File: src/rtl/fetch_unit_if.sv
// Instruction-memory request/acknowledge bus between the fetch unit and
// instruction memory. Signal names keep the fetch unit's point of view:
// O_* are driven by the fetch unit and I_* are driven by the memory.
interface fetch_unit_if #(
  parameter int unsigned PC_WIDTH = 16
);
  logic                O_mem_req;   // request, held until acknowledged
  logic [PC_WIDTH-1:0] O_mem_addr;  // word address, equals the fetch pc
  logic                I_mem_ack;   // data valid this cycle
  logic [15:0]         I_mem_data;  // instruction word

  // The fetch unit issues requests.
  modport master (
    output O_mem_req,
    output O_mem_addr,
    input  I_mem_ack,
    input  I_mem_data
  );

  // The instruction memory answers them.
  modport slave (
    input  O_mem_req,
    input  O_mem_addr,
    output I_mem_ack,
    output I_mem_data
  );
endinterface

File: src/rtl/fetch_unit.sv
// Instruction fetch stage feeding the decoder. Keeps the program counter,
// fetches one 16-bit word at a time over a req/ack bus, buffers at most one
// instruction for the decoder and handles stall and branch redirect/flush.
// All outputs come straight from registers.
module fetch_unit #(
  parameter int unsigned         PC_WIDTH = 16,
  parameter logic [PC_WIDTH-1:0] RESET_PC = '0
) (
  input  logic                I_clk,
  input  logic                I_reset_n,
  input  logic                I_enable,
  input  logic                I_stall,
  input  logic                I_branch,
  input  logic [PC_WIDTH-1:0] I_branch_target,
  fetch_unit_if.master        mem,
  output logic [15:0]         O_instruction,
  output logic                O_valid,
  output logic [PC_WIDTH-1:0] O_pc
);

  // IDLE : nothing outstanding, nothing buffered
  // FETCH: request outstanding, the answer will be delivered
  // HOLD : instruction buffered for the decoder, no request
  // FLUSH: request outstanding for a stale address, answer is dropped
  typedef enum logic [1:0] {
    IDLE  = 2'd0,
    FETCH = 2'd1,
    HOLD  = 2'd2,
    FLUSH = 2'd3
  } state_e;

  state_e              state_q;
  logic [PC_WIDTH-1:0] pc_q;
  logic                req_q;
  logic [15:0]         instr_q;
  logic                valid_q;
  logic [PC_WIDTH-1:0] opc_q;

  // The memory address is the pc itself, so it only moves on an
  // acknowledge or on a branch redirect.
  assign mem.O_mem_req  = req_q;
  assign mem.O_mem_addr = pc_q;
  assign O_instruction  = instr_q;
  assign O_valid        = valid_q;
  assign O_pc           = opc_q;

  // Fetch FSM with its registered outputs; branch outranks everything but reset.
  // NOTE: asynchronous reset lives in the sensitivity list, and every state
  // register uses non-blocking assignment so all of them see the same
  // pre-edge values regardless of statement order.
  always_ff @(posedge I_clk or negedge I_reset_n) begin
    if (!I_reset_n) begin
      state_q <= IDLE;
      pc_q    <= RESET_PC;
      req_q   <= 1'b0;
      instr_q <= '0;
      valid_q <= 1'b0;
      opc_q   <= '0;
    end else if (I_branch) begin
      // Redirect: any buffered instruction is dropped unconsumed.
      pc_q    <= I_branch_target;
      valid_q <= 1'b0;
      case (state_q)
        IDLE, HOLD: begin
          state_q <= I_enable ? FETCH : IDLE;
          req_q   <= I_enable;
        end
        FETCH: begin
          // With an ack this cycle the old request is complete and its data
          // is dropped; the new address is a fresh request. Without one the
          // old request is still in flight, so its answer must be discarded.
          state_q <= mem.I_mem_ack ? FETCH : FLUSH;
          req_q   <= 1'b1;
        end
        FLUSH: begin
          state_q <= FLUSH;
          req_q   <= 1'b1;
        end
        default: begin
          state_q <= IDLE;
          req_q   <= 1'b0;
        end
      endcase
    end else begin
      case (state_q)
        IDLE: begin
          if (I_enable) begin
            state_q <= FETCH;
            req_q   <= 1'b1;
          end
        end
        FETCH: begin
          // A fetch in flight completes even if I_enable has dropped.
          if (mem.I_mem_ack) begin
            instr_q <= mem.I_mem_data;
            opc_q   <= pc_q;
            valid_q <= 1'b1;
            pc_q    <= pc_q + PC_WIDTH'(1);
            req_q   <= 1'b0;
            state_q <= HOLD;
          end
        end
        HOLD: begin
          // Consumed when the decoder is not stalling.
          if (!I_stall) begin
            valid_q <= 1'b0;
            state_q <= I_enable ? FETCH : IDLE;
            req_q   <= I_enable;
          end
        end
        FLUSH: begin
          // Stale answer arrives: drop it and refetch at pc unchanged.
          if (mem.I_mem_ack) begin
            state_q <= I_enable ? FETCH : IDLE;
            req_q   <= I_enable;
          end
        end
        default: begin
          state_q <= IDLE;
          req_q   <= 1'b0;
        end
      endcase
    end
  end

endmodule
File: src/flat_wrapper.sv
// flat-port wrapper written by rule: the top's interface ports become plain ports
module fetch_unit_flat 
#(
  parameter int unsigned         PC_WIDTH = 16,
  parameter logic [PC_WIDTH-1:0] RESET_PC = '0
)
  (I_clk, I_reset_n, I_enable, I_stall, I_branch, I_branch_target, O_instruction, O_valid, O_pc, mem_O_mem_req, mem_O_mem_addr, mem_I_mem_ack, mem_I_mem_data);
  fetch_unit_if #(.PC_WIDTH(PC_WIDTH)) mem_i ();
  input  logic I_clk;
  input  logic I_reset_n;
  input  logic I_enable;
  input  logic I_stall;
  input  logic I_branch;
  input  logic [PC_WIDTH-1:0] I_branch_target;
  output logic [15:0] O_instruction;
  output logic O_valid;
  output logic [PC_WIDTH-1:0] O_pc;
  output wire logic [$bits(mem_i.O_mem_req)-1:0] mem_O_mem_req;
  output wire logic [$bits(mem_i.O_mem_addr)-1:0] mem_O_mem_addr;
  input wire logic [$bits(mem_i.I_mem_ack)-1:0] mem_I_mem_ack;
  input wire logic [$bits(mem_i.I_mem_data)-1:0] mem_I_mem_data;
  assign mem_O_mem_req = mem_i.O_mem_req;
  assign mem_O_mem_addr = mem_i.O_mem_addr;
  assign mem_i.I_mem_ack = mem_I_mem_ack;
  assign mem_i.I_mem_data = mem_I_mem_data;
  fetch_unit #(.PC_WIDTH(PC_WIDTH), .RESET_PC(RESET_PC)) u_core (.I_clk(I_clk), .I_reset_n(I_reset_n), .I_enable(I_enable), .I_stall(I_stall), .I_branch(I_branch), .I_branch_target(I_branch_target), .mem(mem_i), .O_instruction(O_instruction), .O_valid(O_valid), .O_pc(O_pc));
endmodule
File: config.mk
export PLATFORM = ihp-sg13g2
export DESIGN_NAME = fetch_unit_flat
export DESIGN_NICKNAME = d
export VERILOG_FILES = /design/src/rtl/fetch_unit_if.sv /design/src/rtl/fetch_unit.sv /design/src/flat_wrapper.sv
export SDC_FILE = /design/constraint.sdc
export NUM_CORES = 1
export LEC_CHECK = 0
export BUFFER_PORTS_ARGS = -buffer_cell sg13g2_buf_2
export CORE_ASPECT_RATIO = 0.5
export CORE_MARGIN = 22
export CORE_UTILIZATION = 40
export CTS_CLUSTER_SIZE = 5
export DETAILED_ROUTE_END_ITERATION = 7
export PLACE_DENSITY_LB_ADDON = 0.12
export SYNTH_ARGS = -nofsm -noshare
export SYNTH_HDL_FRONTEND = slang
export SYNTH_SLANG_ARGS = --single-unit
File: constraint.sdc
create_clock -name I_clk -period 1.25 [get_ports I_clk]
set_input_delay 0.0625 -clock I_clk [delete_from_list [all_inputs] [get_ports I_clk]]
set_output_delay 0.0625 -clock I_clk [all_outputs]
set_load 0.01 [all_outputs]
==> results.py, run 1 <==
metrics = {
    "status": {
        "status": "finished clean",
    },
    "timing": {
        "fin_tns_setup_ps": 0,
        "max_freq_ghz": 0.870,
        "fin_ws_ps": 101,
        "finalSetupViolations": 0,
        "finalHoldViolCount": 0,
        "slew_headroom_pct": 91.4,
        "min_period_ps": 1150,
        "clock_skew_ps": 2.54,
        "tightestPinTransition_ps": 215,
        "drv_fanout": 0,
        "fin_crit_sh_pct": 91.9,
        "finalMaxSlewViolations": 0,
    },
    "synthesis": {
        "syn-instance-count": 198,
        "ys_top_cells_by_area": "dfrbpq_1 (59%), mux2_1 (14%), o21ai_1 (4.3%)",
        "synth.largest_area_cell": "dfrbpq_1",
        "yosys-top-cells-count": "dfrbpq_1 (51), mux2_1 (32), o21ai_1 (20), nand2_1 (19), nand3_1 (12)",
        "yosys_register_bits": 51,
        "yosysWarnings": 1,
        "ys.flop_type": "dfrbpq_1",
        "synth_top_area_share_pct": 59.4,
        "syn_area_mm2": 0.00420,
        "syn_nets": 236,
        "yosysMostFrequentCell": "dfrbpq_1",
        "ys_seq_area_share_pct": 59.4,
        "syn_area_per_cell_um2": 21.2,
        "ys_types": 26,
    },
    "pwr": {
        "peakVddDrop_mv": 4.00,
        "p_per_area_mw_per_mm2": 963,
        "power_leakage_nw": 310,
        "finalPower_mw": 5.21,
    },
    "global_route": {
        "grt_pass1_wl_um": 13800,
        "track_usage_pct": 5.57,
        "grt_max_degree": 9,
        "overflow": 0,
        "grt_pass1_vias": 1964,
        "grt_antenna_before_repair": 0,
    },
    "placed_design": {
        "post_dp_cell_area_mm2": 0.00516,
        "place_ws_ps": 89.2,
        "place.gp.congestion": 0.564,
        "hpwlAfterDp_um": 7260,
        "portBuffers": 87,
    },
    "critical_path": {
        "r2r_cells": 5,
        "path_max_fanout": 8,
        "cp-start-kind": "register",
        "r2r_slack_ps": 100,
        "crit_path_end_kind": "register",
        "setup.worst_path.class": "register to register",
        "timing.rr.start": "u_core.state_q[1]",
        "required_ps": 1300,
        "crit_arrival_ps": 1200,
        "r2r_end": "u_core.mem.O_mem_addr[14]",
    },
    "clock_tree": {
        "root_buffer": "buf_8",
        "cts_hold_buf": 0,
        "cts-buffers-inserted": 9,
        "clock_latency_ps": 170,
        "clockBufferDepth": 2,
        "htreeDepth": 3,
        "cts_tree": "done",
        "cts_resized": 0,
        "clkTransAtPathRegs_ps": 30,
        "cts.sinks": 51,
    },
    "routing": {
        "via_per_inst": 5.64,
        "routed_wl_um": 8860,
        "drt-initial-drc-count": 84,
        "postRouteAntennaNets": 0,
        "post-route-drc-count": 0,
        "dr.pass1.iters": 4,
        "vias": 1793,
        "wl_per_cell_um": 27.9,
    },
    "cells_and_area": {
        "multiInputGateArea_mm2": 0.00156,
        "area_growth_pct": 28.8,
        "diodes": 0,
        "seq_area_mm2": 0.00250,
        "drive_above_1_share_pct": 33.0,
        "final_cell_area_mm2": 0.00541,
        "n_fill_cell": 543,
        "finalNetCount": 353,
    },
    "die": {
        "core_mm2": 0.00983,
        "die_y_um": 116,
        "ios": 88,
        "initial_core_util_pct": 42.8,
        "n_tap_cell": 0,
        "die_x_um": 189,
        "die_area_mm2": 0.0220,
        "std_cell_rows": 18,
    },
    "worst_hold_path": {
        "worstHoldStart": "I_branch_target[4]",
        "min_to": "u_core.mem.O_mem_addr[4]",
        "hp-class": "primary input to register",
        "hold_depth": 3,
    },
    "job": {
        "drv_cap": 0,
    },
}
==> critical path: stages (launching register included) <==
cell,delay [ps]
dfrbpq_1,210
nand3b_1,190
or3_1,220
buf_1,150
or4_1,220
nand3_1,40
==> area by class of cell <==
cell class	count	share of cell area, %
sequential	51	46.1
timing repair buffer	117	20.0
clock buffer	9	3.92
inverter	6	0.603
multi-input combinational	130	28.8
clock inverter	5	0.503
==> cell usage in the layout (no fill, tap or decap), types with 2 or more instances in the layout <==
master    Yosys  routed
a21oi_1       2       2
buf_1         4      23
buf_2         5      89
buf_8         1      13
dfrbpq_1     51      51
inv_1         6      11
mux2_1       32      32
nand2_1      19      19
nand3_1      12      12
nand3b_1      2       2
nand4_1       4       4
nor2_1        4       4
nor2b_1       9       9
nor3_1        2       2
o21ai_1      20      20
or4_1         8       8
xnor2_1       5       5
xor2_1        4       4
==> through the flow <==
step,cells,hold WS (ps),utilization [%]
final,318,57.1,55.1
after global routing,318,51.4,55.1
after CTS,316,47.1,54.9
after detailed placement,302,235,52.5
after global placement,302,232,52.5
after floorplan,198,160,-
==> routing by layer <==
layer | vias up | wire [um] | global-route usage [%]
Metal4 | 0 | 111 | 0
Metal2 | 801 | 4900 | 14.3
Metal3 | 14 | 3850 | 8.70
Metal1 | 978 | - | -
Metal5 | - | 0 | 0
==> cell families (layout without fill, tap and decap cells) <==
kind of cell / Yosys count / in the layout / synth area share, %
AO/OA/AOI/OAI: 23 / 23 / 5.01
XOR/XNOR: 9 / 9 / 3.11
buffers and inverters: 17 / 137 / 3.45
flip-flops: 51 / 51 / 59.4
multiplexers: 33 / 33 / 14.3
AND/OR/NAND/NOR: 65 / 65 / 14.7
==> how the worst max path moves through the flow <==
| stage | slack [ps] | endpoint | depth (start not counted) | from |
|---|---|---|---|---|
| after global routing | -1 | u_core.mem.O_mem_addr[14] | 5 | u_core.state_q[1] |
| after global placement | 160 | u_core.mem.O_mem_addr[14] | 5 | u_core.state_q[1] |
| final | 100 | u_core.mem.O_mem_addr[14] | 5 | u_core.state_q[1] |
| after detailed placement | 90 | u_core.mem.O_mem_addr[14] | 5 | u_core.state_q[1] |
| after floorplan | 150 | u_core.mem.O_mem_addr[7] | 6 | u_core.mem.O_mem_addr[0] |
| after CTS | 80 | u_core.mem.O_mem_addr[14] | 5 | u_core.state_q[1] |
==> flip-flops by register name, indices dropped and copies added (netlist names) <==
name	flops
u_core.O_instruction	16
u_core.O_valid	1
u_core.O_pc	16
u_core.state_q	2
u_core.mem.O_mem_addr	16
==> report_power, final <==
part / total [mW] / internal [mW] / switching (mW)
sequential: 3.16 / 2.96 / 0.206
clock: 0.928 / 0.542 / 0.387
combinational: 1.12 / 0.648 / 0.474
total: 5.21 / 4.15 / 1.07
==> repair_timing <==
| item | CTS | global route |
|---|---|---|
| setup buffers | 0 | 2 |
| hold endpoints to repair | 0 | 0 |
| endpoints found under the setup margin | 0 | 1 |
(Power assumes the default switching activity.)
==> inputs of run 2 (changes only) <==
==> constraint.sdc (replaced) <==
create_clock -name I_clk -period 1.5 [get_ports I_clk]
set_input_delay 0.075 -clock I_clk [delete_from_list [all_inputs] [get_ports I_clk]]
set_output_delay 0.075 -clock I_clk [all_outputs]
set_load 0.01 [all_outputs]
==> run 2 against run 1 <==
  * Global-route usage down 0.14 points
  * Clock skew down 0.67 ps
  * Sequential share of layout area up 1.2 points
  * Maximum frequency down 12%
  * Cell count down 2.8%
  * Routed wire length down 1.9%
  * Sequential power down 16%
  * Critical endpoint is now u_core.O_pc[9]
  * Largest cell class unchanged
  * Highest routed layer unchanged
==> results.py, run 2 (synthesis results as in run 1) <==
metrics = {
    "die": {
        "core_mm2": 0.00983,
        "die_y_um": 116,
        "std_cell_rows": 18,
        "die_x_um": 189,
        "initial_core_util_pct": 42.8,
        "die_area_mm2": 0.0220,
        "n_tap_cell": 0,
        "ios": 88,
    },
    "timing": {
        "finalMaxSlewViolations": 0,
        "finalHoldViolCount": 0,
        "drv_fanout": 0,
        "finalSetupViolations": 0,
        "clock_skew_ps": 1.88,
        "slew_headroom_pct": 90.7,
        "fin_crit_sh_pct": 86.8,
        "min_period_ps": 1300,
        "max_freq_ghz": 0.768,
        "tightestPinTransition_ps": 233,
        "rsz0062_at_grt": "no",
        "fin_tns_setup_ps": 0,
    },
    "critical_path": {
        "crit_start": "u_core.state_q[0]",
        "required_ps": 1560,
        "r2r_slack_ps": 200,
        "crit_path_end_kind": "register",
        "setup.worst_path.class": "register to register",
        "path_max_fanout": 8,
        "timing.rr.start": "u_core.state_q[0]",
        "crit_arrival_ps": 1360,
        "cp-start-kind": "register",
    },
    "global_route": {
        "gr-usage-metal2_pct": 13.6,
        "track_usage_pct": 5.43,
        "use_metal3_pct": 8.67,
        "grt_pass1_wl_um": 13300,
        "grt_max_degree": 9,
        "overflow": 0,
        "grt.busiest_layer": "Metal2",
        "grt_pass1_vias": 1891,
        "use_metal4_pct": 0,
        "grt_antenna_before_repair": 0,
    },
    "routing": {
        "postRouteAntennaNets": 0,
        "via_per_inst": 5.70,
        "routed_wl_um": 8690,
        "drt-initial-drc-count": 82,
        "dr.pass1.iters": 4,
        "wl_per_cell_um": 28.1,
        "post-route-drc-count": 0,
        "vias": 1762,
    },
    "clock_tree": {
        "root_buffer": "buf_8",
        "cts.sinks": 51,
        "clkTransAtPathRegs_ps": 30,
        "cts_resized": 0,
        "clockBufferDepth": 2,
        "cts_setup_buffers": 0,
        "clock_latency_ps": 170,
        "cts-buffers-inserted": 9,
        "cts_tree": "done",
        "htreeDepth": 3,
        "cts_hold_buf": 0,
    },
    "cells_and_area": {
        "n_fill_cell": 550,
        "finalNetCount": 344,
        "diodes": 0,
        "layout_common_cells": "buf_2 (88), dfrbpq_1 (51), mux2_1 (32)",
        "final_common_cell": "buf_2",
        "drive_above_1_share_pct": 32.0,
        "area_growth_pct": 25.5,
        "final_cell_area_mm2": 0.00527,
    },
    "worst_hold_path": {
        "worstHoldStart": "I_branch_target[4]",
        "hp-class": "primary input to register",
    },
    "pwr": {
        "p_seq_share_pct": 61.3,
        "power_leakage_nw": 317,
        "p_sw_share_pct": 20.5,
        "p_per_area_mw_per_mm2": 818,
        "power_frac_clock_pct": 18.1,
        "internal_power_mw": 3.43,
        "power.switching_mw": 0.883,
        "peakVddDrop_mv": 5.65,
        "pwr-share-comb_pct": 20.6,
    },
    "placed_design": {
        "hpwlAfterDp_um": 7040,
        "place.gp.congestion": 0.564,
        "portBuffers": 87,
        "post_dp_cell_area_mm2": 0.00503,
    },
    "job": {
        "drv_cap": 0,
    },
    "status": {
        "status": "finished clean",
    },
}
run 2: power groups by stage:
stage | sequential, mW | clock [mW] | combinational (mW)
4_1_cts | 2.66 | 0.800 | 0.918
6_report | 2.65 | 0.781 | 0.888
3_3_place_gp | 2.66 | 0 | 0.907
2_1_floorplan | 2.73 | 0 | 0.340
3_5_place_dp | 2.67 | 0 | 0.918
5_1_grt | 2.70 | 0.844 | 0.971
run 2: layout make-up:
class | instances | area [um^2] | share of cell area [%]
Timing Repair Buffer | 108 | 943 | 17.9
Inverter | 6 | 32.7 | 0.619
Clock inverter | 5 | 27.2 | 0.516
Clock buffer | 9 | 212 | 4.02
Sequential cell | 51 | 2500 | 47.4
Multi-Input combinational cell | 130 | 1560 | 29.6
run 2: path summary, 6_finish.rpt:
check / cells past startpoint / endpoint
setup / recovery: 4 / u_core.O_pc[9]
hold / removal: 3 / u_core.mem.O_mem_addr[4]
setup reg to reg: 4 / u_core.O_pc[9]
hold reg to reg: 1 / u_core.O_instruction[14]
max in group asynchronous: 3 / u_core.O_instruction[15]
min in group asynchronous: 1 / u_core.mem.O_mem_addr[7]
run 2: metrics by stage:
stage | hold slack, ps | power (mW) | util [%] | cells | setup slack (ps)
2_1_floorplan | 172 | 3.07 | - | 198 | 400
3_3_place_gp | 243 | 3.57 | 51.2 | 295 | 234
3_5_place_dp | 244 | 3.59 | 51.2 | 295 | 183
4_1_cts | 50.6 | 4.38 | 53.7 | 309 | 177
5_1_grt | 48.6 | 4.51 | 53.7 | 309 | 69.4
6_report | 60.1 | 4.32 | 53.7 | 309 | 198
run 2: worst max-delay path, stage by stage, from the launching register on:
cell	delay, ps
dfrbpq_1	250
nand3b_1	230
nor2_2	240
buf_1	260
mux2_1	210
run 2: per-layer routing:
layer   routed length, um  part of all wire (%)  vias up
Metal1                  -                     -      961
Metal2               4710                    54      771
Metal3               3850                    44       30
Metal4                127                   1.5        0
Metal5                  0                     0        -
==> inputs of run 3 (changes only) <==
--- a/config.mk
+++ b/config.mk
@@ -6,7 +6,7 @@
 export NUM_CORES = 1
 export LEC_CHECK = 0
 export BUFFER_PORTS_ARGS = -buffer_cell sg13g2_buf_2
-export CORE_ASPECT_RATIO = 0.5
+export CORE_ASPECT_RATIO = 0.7
 export CORE_MARGIN = 22
 export CORE_UTILIZATION = 40
 export CTS_CLUSTER_SIZE = 5
==> run 3 against run 2 <==
  * Hold slack lost 49 ps
  * Setup slack is essentially flat
  * Cell count grew 3.6%
  * Clock power shrank 33%
  * Core utilization shrank 0.68 points
  * Critical path type unchanged
  * Register-to-register slack is essentially flat
  * Flip-flop and latch count is the same
  * Largest power group unchanged
  * Maximum frequency is essentially flat
  * Largest cell class unchanged
  * Critical endpoint is now u_core.mem.O_mem_addr[10]
==> results.py, run 3 (synthesis results as in run 1) <==
metrics = {
    "status": {
        "status": "finished clean",
    },
    "clock_tree": {
        "cts_tree": "done",
        "root_buffer": "buf_4",
        "cts-buffers-inserted": 9,
        "cts.sinks": 51,
        "clockBufferDepth": 2,
        "clkTransAtPathRegs_ps": 50,
        "htreeDepth": 3,
        "cts_resized": 0,
        "clock_latency_ps": 240,
    },
    "timing": {
        "fin_ws_ps": 198,
        "tightestPinTransition_ps": 241,
        "rsz0062_at_grt": "no",
        "min_period_ps": 1300,
        "hold_slack_ps": 11.5,
        "finalSetupViolations": 0,
        "max_freq_ghz": 0.768,
        "slew_headroom_pct": 90.4,
        "finalHoldViolCount": 0,
        "fin_crit_sh_pct": 86.8,
        "finalMaxSlewViolations": 0,
        "drv_fanout": 0,
        "fin_tns_setup_ps": 0,
        "clock_skew_ps": 2.78,
    },
    "job": {
        "drv_cap": 0,
    },
    "pwr": {
        "internal_power_mw": 3.23,
        "p_seq_share_pct": 64.9,
        "power.switching_mw": 0.856,
        "p_sw_share_pct": 21.0,
        "peakVddDrop_mv": 7.55,
        "p_per_area_mw_per_mm2": 757,
        "power_leakage_nw": 330,
        "pwr-share-comb_pct": 22.3,
        "power_frac_clock_pct": 12.8,
    },
    "cells_and_area": {
        "finish.utilization_pct": 53.0,
        "final_cell_area_mm2": 0.00539,
        "area_growth_pct": 28.3,
        "drive_above_1_share_pct": 32.5,
        "finalNetCount": 355,
        "layout_common_cells": "buf_2 (91), dfrbpq_1 (51), mux2_1 (32)",
        "final_common_cell": "buf_2",
        "diodes": 0,
    },
    "global_route": {
        "overflow": 0,
        "grt_pass1_wl_um": 13500,
        "grt_antenna_before_repair": 0,
        "grt_max_degree": 9,
        "grt_pass1_vias": 1981,
        "track_usage_pct": 5.64,
    },
    "critical_path": {
        "crit_path_end_kind": "register",
        "crit_start": "u_core.mem.O_mem_addr[0]",
        "required_ps": 1620,
        "timing.rr.start": "u_core.mem.O_mem_addr[0]",
        "r2r_cells": 5,
        "cp_cell_sequence": "nand4_1 -> or3_1 -> buf_1 -> or4_1 -> nand3_1",
        "crit_arrival_ps": 1420,
        "setup.worst_path.class": "register to register",
        "cpPeakStageDelay_ps": 280,
        "path_max_fanout": 7,
        "cp-start-kind": "register",
        "cp_slowest_cell": "or3_1",
    },
    "die": {
        "initial_core_util_pct": 41.3,
        "die_x_um": 167,
        "ios": 88,
        "n_tap_cell": 0,
        "std_cell_rows": 22,
        "core_mm2": 0.0102,
        "die_y_um": 130,
        "die_area_mm2": 0.0216,
    },
    "placed_design": {
        "place_ws_ps": 171,
        "portBuffers": 87,
        "hpwlAfterDp_um": 7060,
        "post_dp_cell_area_mm2": 0.00509,
        "place.gp.congestion": 0.556,
    },
    "worst_hold_path": {
        "hold_depth": 3,
        "hp-class": "primary input to register",
        "worstHoldStart": "I_branch_target[6]",
    },
    "routing": {
        "wl_per_cell_um": 27.6,
        "routed_wl_um": 8820,
        "drt-initial-drc-count": 55,
        "via_per_inst": 5.61,
        "post-route-drc-count": 0,
        "dr.pass1.iters": 4,
        "vias": 1795,
        "postRouteAntennaNets": 0,
    },
}
## run 3: cell count changes in the layout (fill, tap and decap cells not counted), sizes merged
cell and delta:
buf +2, dlygate4sd3 +9
## run 3: path summary, 6_finish.rpt
kind | to | slack [ps]
setup reg to reg | u_core.mem.O_mem_addr[10] | 200
hold reg to reg | u_core.O_instruction[9] | 320
setup / recovery | u_core.mem.O_mem_addr[10] | 200
min in group asynchronous | u_core.O_pc[3] | 70
hold / removal | u_core.mem.O_mem_addr[6] | 10
max in group asynchronous | u_core.O_pc[9] | 940
## run 3: repair_timing
item                                   in CTS  in global routing
hold buffers                                4                  5
setup buffers                               0                  0
endpoints found under the hold margin       4                  5
## run 3: final cells by class
cell class	instances	area (um^2)
Multi-Input combinational cell	130	1560
Timing Repair Buffer	119	1140
Clock buffer	9	131
Inverter	6	32.7
Fill cell	574	4790
Clock inverter	5	27.2
Sequential cell	51	2500
## run 3: power by group through the flow
stage	Clock (mW)	Sequential, mW	Combinational, mW
global route	0.587	2.69	1.00
global placement	0	2.68	0.914
floorplan	0	2.73	0.340
CTS	0.542	2.65	0.931
detailed placement	0	2.67	0.926
finish	0.521	2.65	0.912
## run 3: metrics by stage
stage          cells  total power, mW
3_5_place_dp     297             3.59
6_report         320             4.08
5_1_grt          320             4.28
3_3_place_gp     297             3.59
2_1_floorplan    198             3.07
4_1_cts          315             4.13
## run 3: per-layer routing
layer	GRT usage, %	routed length [um]	up-vias
Metal4	0	0	0
Metal1	-	-	978
Metal2	13.2	4610	815
Metal3	9.68	4210	2
Metal5	0	0	-
## run 3: worst max-delay path, delay by kind of cell (launching register included)
kind | cells | cell delay [ps]
and+or+nand+nor | 4 | 760
buffers and inverters | 1 | 160
DFF | 1 | 270
